## src/rtl/uart_cmd_decoder.sv

```systemverilog
// Receive-side command decoder: unloads bytes from the UART receiver and parses
// A5/CMD/ARG/CHK frames into scan-control registers.
module uart_cmd_decoder #(
  parameter logic [15:0] TIMEOUT_CYCLES = 16'd50000,
  parameter logic [7:0]  RATE_DEFAULT   = 8'd10
) (
  input  logic       clock,
  input  logic       reset,
  input  logic [7:0] rx_data,
  input  logic       rx_empty,
  output logic       uld_rx_data,
  output logic       rx_enable,
  output logic       scan_enable,
  output logic [7:0] rate_div,
  output logic       ping_pulse,
  output logic       cmd_valid,
  output logic [7:0] cmd_code,
  output logic [7:0] err_count
);

  typedef enum logic [1:0] {HUNT, CMD, ARG, CHK} state_t;

  state_t      state, state_next;
  logic        pending, byte_valid;
  logic [7:0]  byte_reg;
  logic [7:0]  cmd_reg, cmd_next;
  logic [7:0]  arg_reg, arg_next;
  logic [15:0] tmo, tmo_next;
  logic        scan_next, ping_next, valid_next, err_inc;
  logic [7:0]  rate_next, code_next, err_next;

  always_ff @(posedge clock) begin
    if (reset) rx_enable <= 1'b0;
    else       rx_enable <= 1'b1;
  end

  // pending stays set until the receiver shows empty, so one byte is never unloaded twice
  always_ff @(posedge clock) begin
    if (reset) begin
      uld_rx_data <= 1'b0;
      byte_valid  <= 1'b0;
      pending     <= 1'b0;
      byte_reg    <= 8'h00;
    end else begin
      uld_rx_data <= 1'b0;
      byte_valid  <= 1'b0;
      if (!rx_empty && !pending) begin
        uld_rx_data <= 1'b1;
        byte_valid  <= 1'b1;
        byte_reg    <= rx_data;
        pending     <= 1'b1;
      end else if (rx_empty) begin
        pending <= 1'b0;
      end
    end
  end

  always_ff @(posedge clock) begin
    if (reset) begin
      state       <= HUNT;
      cmd_reg     <= 8'h00;
      arg_reg     <= 8'h00;
      tmo         <= 16'd0;
      scan_enable <= 1'b0;
      rate_div    <= RATE_DEFAULT;
      ping_pulse  <= 1'b0;
      cmd_valid   <= 1'b0;
      cmd_code    <= 8'h00;
      err_count   <= 8'h00;
    end else begin
      state       <= state_next;
      cmd_reg     <= cmd_next;
      arg_reg     <= arg_next;
      tmo         <= tmo_next;
      scan_enable <= scan_next;
      rate_div    <= rate_next;
      ping_pulse  <= ping_next;
      cmd_valid   <= valid_next;
      cmd_code    <= code_next;
      err_count   <= err_next;
    end
  end

  always_comb begin
    state_next = state;
    cmd_next   = cmd_reg;
    arg_next   = arg_reg;
    tmo_next   = tmo;
    scan_next  = scan_enable;
    rate_next  = rate_div;
    code_next  = cmd_code;
    ping_next  = 1'b0;
    valid_next = 1'b0;
    err_inc    = 1'b0;
    err_next   = err_count;

    case (state)
      HUNT: begin
        tmo_next = 16'd0;
        if (byte_valid && byte_reg == 8'hA5) state_next = CMD;
      end
      default: begin
        // an arriving byte takes priority over an expiring timeout
        if (byte_valid) begin
          tmo_next = 16'd0;
          case (state)
            CMD: begin
              cmd_next   = byte_reg;
              state_next = ARG;
            end
            ARG: begin
              arg_next   = byte_reg;
              state_next = CHK;
            end
            CHK: begin
              state_next = HUNT;
              if (byte_reg == (8'hA5 ^ cmd_reg ^ arg_reg)) begin
                case (cmd_reg)
                  8'h01, 8'h02, 8'h03, 8'h04: begin
                    valid_next = 1'b1;
                    code_next  = cmd_reg;
                    case (cmd_reg)
                      8'h01:   scan_next = 1'b1;
                      8'h02:   scan_next = 1'b0;
                      8'h03:   rate_next = (arg_reg == 8'h00) ? 8'h01 : arg_reg;
                      default: ping_next = 1'b1;
                    endcase
                  end
                  default: err_inc = 1'b1;
                endcase
              end else begin
                err_inc = 1'b1;
              end
            end
            default: ;
          endcase
        end else if (tmo == TIMEOUT_CYCLES - 16'd1) begin
          state_next = HUNT;
          tmo_next   = 16'd0;
          err_inc    = 1'b1;
        end else begin
          tmo_next = tmo + 16'd1;
        end
      end
    endcase

    if (err_inc && err_count != 8'hFF) err_next = err_count + 8'd1;
  end

endmodule

```

## config.mk

```make
export PLATFORM = ihp-sg13g2
export DESIGN_NAME = uart_cmd_decoder
export DESIGN_NICKNAME = d
export VERILOG_FILES = /design/src/rtl/uart_cmd_decoder.sv
export SDC_FILE = /design/constraint.sdc
export NUM_CORES = 1
export LEC_CHECK = 0
export BUFFER_PORTS_ARGS = -buffer_cell sg13g2_buf_2
export CORE_ASPECT_RATIO = 0.5
export CORE_UTILIZATION = 45
export DETAILED_ROUTE_END_ITERATION = 6
export PLACE_DENSITY = 0.63
export SLEW_MARGIN = 20
export SYNTH_ARGS = -nofsm -noshare
export SYNTH_HDL_FRONTEND = slang
export SYNTH_SLANG_ARGS = --single-unit
export TNS_END_PERCENT = 30
```

## constraint.sdc

```tcl
create_clock -name clock -period 3.4 [get_ports clock]
set_input_delay 0.68 -clock clock [delete_from_list [all_inputs] [get_ports clock]]
set_output_delay 0.68 -clock clock [all_outputs]
set_load 0.1 [all_outputs]
```

==> results of run 1 <==
metal layers:
| metal | share of wire | routed length, um | vias up |
|---|---|---|---|
| Metal5 | 0.00063 | 7 | - |
| Metal4 | 0.020 | 223 | 2 |
| Metal2 | 0.55 | 6080 | 1238 |
| Metal1 | - | - | 1515 |
| Metal3 | 0.43 | 4780 | 56 |
worst max-delay path by stage:
stage | start | endpoint | slack, ns | cells after the start
6_report | byte_reg[1] | scan_enable | 1.69 | 6
5_1_grt | byte_reg[1] | scan_enable | 1.51 | 6
4_1_cts | byte_reg[1] | scan_enable | 1.73 | 6
3_5_place_dp | byte_reg[1] | scan_enable | 1.72 | 6
3_3_place_gp | byte_reg[0] | scan_enable | 1.78 | 6
2_1_floorplan | byte_valid | rate_div[1] | 1.75 | 7
cell type report:
cell class / instances / area (um^2)
Clock inverter: 8 / 43.5
Clock buffer: 17 / 749
Tie cell: 72 / 523
Fill cell: 705 / 5300
Multi-Input combinational cell: 277 / 2680
Timing Repair Buffer: 52 / 448
Sequential cell: 72 / 3530
Inverter: 12 / 65.3
stage by stage:
| step | cell area (um^2) | cells | worst slack, ns | hold WS, ns | power, W |
|---|---|---|---|---|---|
| final | 8040 | 510 | 1.69 | 0.270 | 0.00220 |
| after detailed placement | 7250 | 485 | 1.72 | 0.269 | 0.00121 |
| after floorplan | 6900 | 445 | 1.75 | 0.244 | 0.00119 |
| after CTS | 8040 | 510 | 1.73 | 0.277 | 0.00222 |
| after global placement | 7250 | 485 | 1.78 | 0.265 | 0.00121 |
| after global routing | 8040 | 510 | 1.51 | 0.288 | 0.00226 |
cells by family (layout without fill, tap and decap cells):
group,count (synthesis),count (layout),synth area share
flip-flops,72,72,0.552
multiplexers,4,4,0.0114
AO/OA/AOI/OAI,49,49,0.0713
XOR/XNOR,32,32,0.0727
other,1,72,0.00114
buffers and inverters,24,89,0.0264
AND/OR/NAND/NOR,192,192,0.265
critical path, cell delays in order (launching register included):
cell,delay (ns)
sg13g2_dfrbpq_1,0.26
sg13g2_xor2_1,0.15
sg13g2_xnor2_1,0.13
sg13g2_nand4_1,0.34
sg13g2_nor4_2,0.34
sg13g2_nand4_1,0.19
sg13g2_a221oi_1,0.16
power by group:
part	internal, W	switching [W]	total [W]
sequential	0.00115	0.00000659	0.00116
combinational	0.0000112	0.0000304	0.0000416
clock	0.000710	0.000290	0.00100
cell usage in the layout (no fill, tap or decap), drive strengths merged, types with 2 or more instances in the layout:
master,netlist,final
and3,3,3
inv,12,20
dfrbpq,72,72
and2,9,9
or3,2,2
nor2,37,37
nor2b,4,4
or4,2,2
xor2,12,12
nand4,11,11
nor3,6,6
or2,5,5
nand2,69,69
nand3,15,15
tiehi,1,72
xnor2,20,20
a21oi,42,42
and4,4,4
o21ai,4,4
nand2b,12,12
buf,12,69
nor4,12,12
mux2,4,4
==> flow_summary.html, run 1 <==
<table>
<tr><th>Metric</th><th>Value</th></tr>
<tr><th colspan="2">Hold path</th></tr>
<tr><td>Worst hold path depth</td><td>1</td></tr>
<tr><td>Worst Hold Endpoint</td><td>cmd_code[7]</td></tr>
<tr><td>Launch instance of the worst min-delay path</td><td>cmd_code[7]</td></tr>
<tr><td>Kind of path behind the tightest hold check</td><td>register to register</td></tr>
<tr><th colspan="2">Clock network</th></tr>
<tr><td>CTS H-tree depth</td><td>4</td></tr>
<tr><td>Clock input transition at the sequential cells of the worst setup and hold paths</td><td>0.03 ns</td></tr>
<tr><td>CTS root buffer</td><td>sg13g2_buf_8</td></tr>
<tr><td>Number of gates resized after cts</td><td>0</td></tr>
<tr><td>Worst-skew pair later-pin latency</td><td>0.29 ns</td></tr>
<tr><td>CTS max path bufs</td><td>2</td></tr>
<tr><td>CTS tree</td><td>done</td></tr>
<tr><td>Number of hold buffers added after cts</td><td>0</td></tr>
<tr><td>Sinks on Clock Net</td><td>72</td></tr>
<tr><td>Inserted Clock Buffers</td><td>17</td></tr>
<tr><td>Setup bufs post-CTS</td><td>0</td></tr>
<tr><th colspan="2">STA</th></tr>
<tr><td>Final number of max-transition violations</td><td>0</td></tr>
<tr><td>Relative slew slack</td><td>0.858</td></tr>
<tr><td>Max-fanout violation count</td><td>1</td></tr>
<tr><td>Final min period</td><td>1.71 ns</td></tr>
<tr><td>Period utilisation layout</td><td>0.502</td></tr>
<tr><td>Final setup TNS</td><td>0 ns</td></tr>
<tr><td>Pin slew with the least headroom to its limit</td><td>0.357 ns</td></tr>
<tr><td>Total of endpoints with negative setup slack in the final report</td><td>0</td></tr>
<tr><td>Maximum operating frequency</td><td>586 MHz</td></tr>
<tr><td>Final Hold Violating Endpoints</td><td>0</td></tr>
<tr><td>Unrepaired setup endpoints after global routing</td><td>no</td></tr>
<tr><td>Worst clock skew</td><td>0.00569 ns</td></tr>
<tr><th colspan="2">Synth</th></tr>
<tr><td>Number of warnings printed during yosys synthesis</td><td>1</td></tr>
<tr><td>Count of distinct cell types in the synthesized netlist</td><td>30</td></tr>
<tr><td>Synth Area per Inst</td><td>17.1 um^2</td></tr>
<tr><td>Post-synth top flop</td><td>sg13g2_dfrbpq_1</td></tr>
<tr><td>Gate Count Post-Synth</td><td>374</td></tr>
<tr><td>Cells taking the most area after synthesis</td><td>sg13g2_dfrbpq_1 55%, sg13g2_nand2_1 7.8%, sg13g2_a21oi_1 6.0%, sg13g2_xnor2_1 4.5%, sg13g2_nor2_1 4.2%</td></tr>
<tr><td>Area fraction of the dominant cell type after synthesis</td><td>0.552</td></tr>
<tr><td>Share of the yosys chip area belonging to registers</td><td>0.552</td></tr>
<tr><td>Most common cell in the netlist</td><td>sg13g2_dfrbpq_1</td></tr>
<tr><td>Number of register bits inferred by synthesis</td><td>72</td></tr>
<tr><td>Cell types with the highest counts after synthesis</td><td>72 x sg13g2_dfrbpq_1, 69 x sg13g2_nand2_1, 42 x sg13g2_a21oi_1, 37 x sg13g2_nor2_1, 20 x sg13g2_xnor2_1</td></tr>
<tr><td>Leading area contributor after synthesis</td><td>sg13g2_dfrbpq_1</td></tr>
<tr><td>Post-synthesis instance area</td><td>0.00639 mm^2</td></tr>
<tr><th colspan="2">Floorplan</th></tr>
<tr><td>Initial core utilization</td><td>0.479</td></tr>
<tr><td>Top-level I/O count</td><td>40</td></tr>
<tr><td>Floorplan core area</td><td>0.0133 mm^2</td></tr>
<tr><td>Tapcell count</td><td>0</td></tr>
<tr><td>Die area</td><td>0.0243 mm^2</td></tr>
<tr><td>Die height</td><td>119 um</td></tr>
<tr><td># rows</td><td>21</td></tr>
<tr><td>Horizontal extent of the die</td><td>203 um</td></tr>
<tr><th colspan="2">Detailed routing</th></tr>
<tr><td>Post-route DRC</td><td>0</td></tr>
<tr><td>Detailed-route wire length per cell</td><td>21.7 um</td></tr>
<tr><td>Post-DRT Antenna Nets</td><td>0</td></tr>
<tr><td>Routed Wire Length</td><td>11100 um</td></tr>
<tr><td>Vias post-DR</td><td>2811</td></tr>
<tr><td>DR iter-0 viols</td><td>126</td></tr>
<tr><td>Vias per cell</td><td>5.51</td></tr>
<tr><td>Number of detailed-routing iterations run before antenna repair</td><td>4</td></tr>
<tr><th colspan="2">Cells and area</th></tr>
<tr><td>Growth of design area from synthesis to finish</td><td>25.9%</td></tr>
<tr><td>Antenna Diode Count</td><td>0</td></tr>
<tr><td>Largest reg by FF count</td><td>tmo</td></tr>
<tr><td>Fraction of final layout cells sized beyond drive strength 1</td><td>0.120</td></tr>
<tr><td>Number of flip-flops under the largest register name</td><td>16</td></tr>
<tr><td>Final core utilization</td><td>0.603</td></tr>
<tr><td>Net total in the final layout</td><td>515</td></tr>
<tr><th colspan="2">Global routing</th></tr>
<tr><td>Wire length of the first global-routing pass</td><td>18000 um</td></tr>
<tr><td>Most Used Layer, Global Route</td><td>Metal2</td></tr>
<tr><td>Remaining global-route overflow</td><td>0</td></tr>
<tr><td>Via count of the first global-routing pass</td><td>2866</td></tr>
<tr><td>Largest net degree at the start of global routing</td><td>17</td></tr>
<tr><td>Number of antenna violations at the first check in global routing</td><td>0</td></tr>
<tr><td>Metal2 track demand over resource in global routing</td><td>0.167</td></tr>
<tr><td>GRT Total Usage</td><td>0.0650</td></tr>
<tr><td>Metal3 global-route usage</td><td>0.101</td></tr>
<tr><td>Global Route Metal4 Usage</td><td>0</td></tr>
<tr><th colspan="2">Placement</th></tr>
<tr><td>Count of buffers from port buffering</td><td>39</td></tr>
<tr><td>GPL Wtd Cong</td><td>0.454</td></tr>
<tr><td>Placed wire-length estimate after detailed placement</td><td>8390 um</td></tr>
<tr><th colspan="2">Critical path</th></tr>
<tr><td>Internal reg-to-reg setup slack</td><td>1.69 ns</td></tr>
<tr><td>Capture instance of the worst register-to-register path</td><td>scan_enable</td></tr>
<tr><td>Kind of critical path</td><td>register to register</td></tr>
<tr><td>Required time of the critical path</td><td>3.55 ns</td></tr>
<tr><td>Reg2reg start</td><td>byte_reg[1]</td></tr>
<tr><td>Register-to-Register Path Depth</td><td>6</td></tr>
<tr><td>Startpoint kind of the worst setup timing path</td><td>register</td></tr>
<tr><td>Worst setup EP type</td><td>register</td></tr>
<tr><td>Crit path max fanout</td><td>7</td></tr>
<tr><td>Critical Path AT</td><td>1.86 ns</td></tr>
<tr><th colspan="2">Pwr</th></tr>
<tr><td>Leakage</td><td>371 nW</td></tr>
<tr><td>Largest vdd supply drop</td><td>2.54 mV</td></tr>
<tr><td>Pwr per Cell Area</td><td>274 mW/mm^2</td></tr>
<tr><th colspan="2">Run</th></tr>
<tr><td>Max-Cap Viols</td><td>0</td></tr>
<tr><th colspan="2">Run status</th></tr>
<tr><td>Run status</td><td>finished, violations left</td></tr>
<tr><td>Failing checks</td><td>fanout limit</td></tr>
</table>
Note: power is estimated with default switching activity, not from simulation.
==> inputs of run 2 (changes only) <==
--- a/config.mk
+++ b/config.mk
@@ -9,7 +9,7 @@
 export CORE_ASPECT_RATIO = 0.5
 export CORE_UTILIZATION = 45
 export DETAILED_ROUTE_END_ITERATION = 6
-export PLACE_DENSITY = 0.63
+export PLACE_DENSITY = 0.66
 export SLEW_MARGIN = 20
 export SYNTH_ARGS = -nofsm -noshare
 export SYNTH_HDL_FRONTEND = slang
==> constraint.sdc (replaced) <==
create_clock -name clock -period 1.5 [get_ports clock]
set_input_delay 0.3 -clock clock [delete_from_list [all_inputs] [get_ports clock]]
set_output_delay 0.3 -clock clock [all_outputs]
set_load 0.1 [all_outputs]
==> run 2 against run 1 <==
Net effect: the run still ends with fanout limit unresolved; combinational power increased to 2.6 times the previous value; worst setup slack got worse by 1.7 ns; clock power increased by 130%; critical endpoint is now err_count[3].
==> flow_summary.html, run 2 (synthesized netlist as in run 1, its figures left out) <==
<table>
<tr><th>Metric</th><th>Value</th></tr>
<tr><th colspan="2">Cells and area</th></tr>
<tr><td>Largest reg by FF count</td><td>tmo</td></tr>
<tr><td>Final core utilization</td><td>0.628</td></tr>
<tr><td>Commonest cells after routing, fill and taps aside</td><td>72 x sg13g2_tiehi, 71 x sg13g2_dfrbpq_1, 69 x sg13g2_nand2_1</td></tr>
<tr><td>Most common cell after layout, fill and taps aside</td><td>sg13g2_tiehi</td></tr>
<tr><td>Number of flip-flops under the largest register name</td><td>16</td></tr>
<tr><td>Antenna Diode Count</td><td>0</td></tr>
<tr><td>Fraction of final layout cells sized beyond drive strength 1</td><td>0.129</td></tr>
<tr><td>Net total in the final layout</td><td>555</td></tr>
<tr><td>Growth of design area from synthesis to finish</td><td>31.1%</td></tr>
<tr><td>Area of all placed cells without fillers</td><td>0.00838 mm^2</td></tr>
<tr><th colspan="2">Pwr</th></tr>
<tr><td>Clock power share</td><td>0.455</td></tr>
<tr><td>Largest vdd supply drop</td><td>20.2 mV</td></tr>
<tr><td>Fraction of power spent switching nets</td><td>0.149</td></tr>
<tr><td>Int Pwr</td><td>0.00425 W</td></tr>
<tr><td>Power Total</td><td>0.00499 W</td></tr>
<tr><td>Total net switching power</td><td>0.000745 W</td></tr>
<tr><td>Combinational fraction of design power</td><td>0.022</td></tr>
<tr><td>Pwr per Cell Area</td><td>596 mW/mm^2</td></tr>
<tr><td>Register share of total power</td><td>0.524</td></tr>
<tr><td>Leakage</td><td>350 nW</td></tr>
<tr><th colspan="2">Critical path</th></tr>
<tr><td>Critical Path AT</td><td>1.63 ns</td></tr>
<tr><td>Required time of the critical path</td><td>1.67 ns</td></tr>
<tr><td>Kind of critical path</td><td>register to register</td></tr>
<tr><td>Startpoint kind of the worst setup timing path</td><td>register</td></tr>
<tr><td>Worst setup EP type</td><td>register</td></tr>
<tr><td>Crit path max fanout</td><td>5</td></tr>
<tr><th colspan="2">Detailed routing</th></tr>
<tr><td>Uppermost metal layer occupied by signal nets</td><td>Metal4</td></tr>
<tr><td>Post-DRT Antenna Nets</td><td>0</td></tr>
<tr><td>Vias post-DR</td><td>2810</td></tr>
<tr><td>Detailed-route wire length per cell</td><td>19.8 um</td></tr>
<tr><td>Number of detailed-routing iterations run before antenna repair</td><td>4</td></tr>
<tr><td>Post-route DRC</td><td>0</td></tr>
<tr><td>Metal2 Wirelength</td><td>5630 um</td></tr>
<tr><td>Routed Wire Length</td><td>10900 um</td></tr>
<tr><td>Vias per cell</td><td>5.11</td></tr>
<tr><td>DR iter-0 viols</td><td>94</td></tr>
<tr><td>Sum of Metal4 wire segment lengths after detailed routing</td><td>119 um</td></tr>
<tr><td>Metal3 Wirelength</td><td>5160 um</td></tr>
<tr><th colspan="2">Hold path</th></tr>
<tr><td>Kind of path behind the tightest hold check</td><td>primary input to register</td></tr>
<tr><th colspan="2">Global routing</th></tr>
<tr><td>Largest net degree at the start of global routing</td><td>17</td></tr>
<tr><td>Wire length of the first global-routing pass</td><td>17600 um</td></tr>
<tr><td>Remaining global-route overflow</td><td>0</td></tr>
<tr><td>Via count of the first global-routing pass</td><td>2905</td></tr>
<tr><td>GRT Total Usage</td><td>0.0642</td></tr>
<tr><td>Number of antenna violations at the first check in global routing</td><td>0</td></tr>
<tr><th colspan="2">Floorplan</th></tr>
<tr><td>Die area</td><td>0.0243 mm^2</td></tr>
<tr><td># rows</td><td>21</td></tr>
<tr><td>Initial core utilization</td><td>0.479</td></tr>
<tr><td>Tapcell count</td><td>0</td></tr>
<tr><td>Die height</td><td>119 um</td></tr>
<tr><td>Top-level I/O count</td><td>40</td></tr>
<tr><td>Floorplan core area</td><td>0.0133 mm^2</td></tr>
<tr><td>Horizontal extent of the die</td><td>203 um</td></tr>
<tr><th colspan="2">Clock network</th></tr>
<tr><td>Worst-skew pair later-pin latency</td><td>0.30 ns</td></tr>
<tr><td>Sinks on Clock Net</td><td>72</td></tr>
<tr><td>CTS H-tree depth</td><td>4</td></tr>
<tr><td>Clock input transition at the sequential cells of the worst setup and hold paths</td><td>0.03 ns</td></tr>
<tr><td>CTS max path bufs</td><td>2</td></tr>
<tr><td>Number of hold buffers added after cts</td><td>0</td></tr>
<tr><td>CTS tree</td><td>done</td></tr>
<tr><td>Inserted Clock Buffers</td><td>17</td></tr>
<tr><td>CTS root buffer</td><td>sg13g2_buf_8</td></tr>
<tr><th colspan="2">Placement</th></tr>
<tr><td>Placed wire-length estimate after detailed placement</td><td>8510 um</td></tr>
<tr><td>Count of buffers from port buffering</td><td>39</td></tr>
<tr><td>GPL Wtd Cong</td><td>0.451</td></tr>
<tr><td>Total placed instance area</td><td>0.00750 mm^2</td></tr>
<tr><th colspan="2">STA</th></tr>
<tr><td>Final min period</td><td>1.46 ns</td></tr>
<tr><td>Max-fanout violation count</td><td>1</td></tr>
<tr><td>Relative slew slack</td><td>0.867</td></tr>
<tr><td>Maximum operating frequency</td><td>684 MHz</td></tr>
<tr><td>Pin slew with the least headroom to its limit</td><td>0.334 ns</td></tr>
<tr><td>Total of endpoints with negative setup slack in the final report</td><td>0</td></tr>
<tr><td>Final Hold Violating Endpoints</td><td>0</td></tr>
<tr><td>Period utilisation layout</td><td>0.975</td></tr>
<tr><td>Final setup TNS</td><td>0 ns</td></tr>
<tr><td>Worst clock skew</td><td>0.0129 ns</td></tr>
<tr><td>Final number of max-transition violations</td><td>0</td></tr>
<tr><th colspan="2">Run status</th></tr>
<tr><td>Failing checks</td><td>fanout limit</td></tr>
<tr><td>Run status</td><td>finished, violations left</td></tr>
<tr><th colspan="2">Run</th></tr>
<tr><td>Max-Cap Viols</td><td>0</td></tr>
</table>
==> run 2: cell count changes in the layout (fill, tap and decap cells not counted), sizes merged <==
cell	previous run	this run
buf	69	109
==> run 2: layout make-up <==
class,count,area (um^2)
inverter,12,65.3
multi-input combinational,277,2720
clock buffer,17,749
clock inverter,8,43.5
sequential,72,3530
tie,72,523
fill,714,4960
timing repair buffer,92,748
==> run 2: repair_timing <==
action	4_1_cts	5_1_grt
endpoints found under the setup margin	0	28
resized for setup	0	6
setup buffers	0	5
==> run 2: path summary, 6_finish.rpt <==
path,from,endpoint,slack (ns),depth (start not counted)
worst max-delay path,tmo[7],err_count[3],0.04,8
worst min-delay path,rx_empty,pending,0.14,2
worst max register to register,tmo[7],err_count[3],0.04,8
worst min register to register,cmd_code[7],cmd_code[7],0.27,1
==> run 2: layer usage <==
metal | global-route usage | vias up
Metal3 | 0.112 | 20
Metal1 | - | 1600
Metal2 | 0.149 | 1190
Metal5 | 0 | -
Metal4 | 0 | 0
==> run 2: power by group through the flow <==
stage                     registers, W  clock network, W   logic, W
after global placement         0.00264                 0   0.000104
after floorplan                0.00265                 0  0.0000572
after detailed placement       0.00264                 0   0.000105
after CTS                      0.00262           0.00232   0.000105
after global routing           0.00262           0.00240   0.000122
final                          0.00262           0.00227   0.000108
==> run 2: through the flow <==
step	setup slack [ns]	hold slack [ns]	instances
global placement	0.0974	0.263	520
floorplan	0.0173	0.244	445
detailed placement	0.0574	0.264	520
CTS	0.0301	0.132	545
finish	0.0373	0.145	550
global route	-0.0510	0.126	550
==> run 2: worst max-delay path: stages (launching register included) <==
cell and delay, ns:
sg13g2_dfrbpq_1 0.22, sg13g2_nor4_2 0.16, sg13g2_nand4_1 0.17, sg13g2_nor4_2 0.18, sg13g2_buf_2 0.13, sg13g2_nor4_2 0.04
sg13g2_buf_2 0.11, sg13g2_nor4_2 0.14, sg13g2_mux2_1 0.19
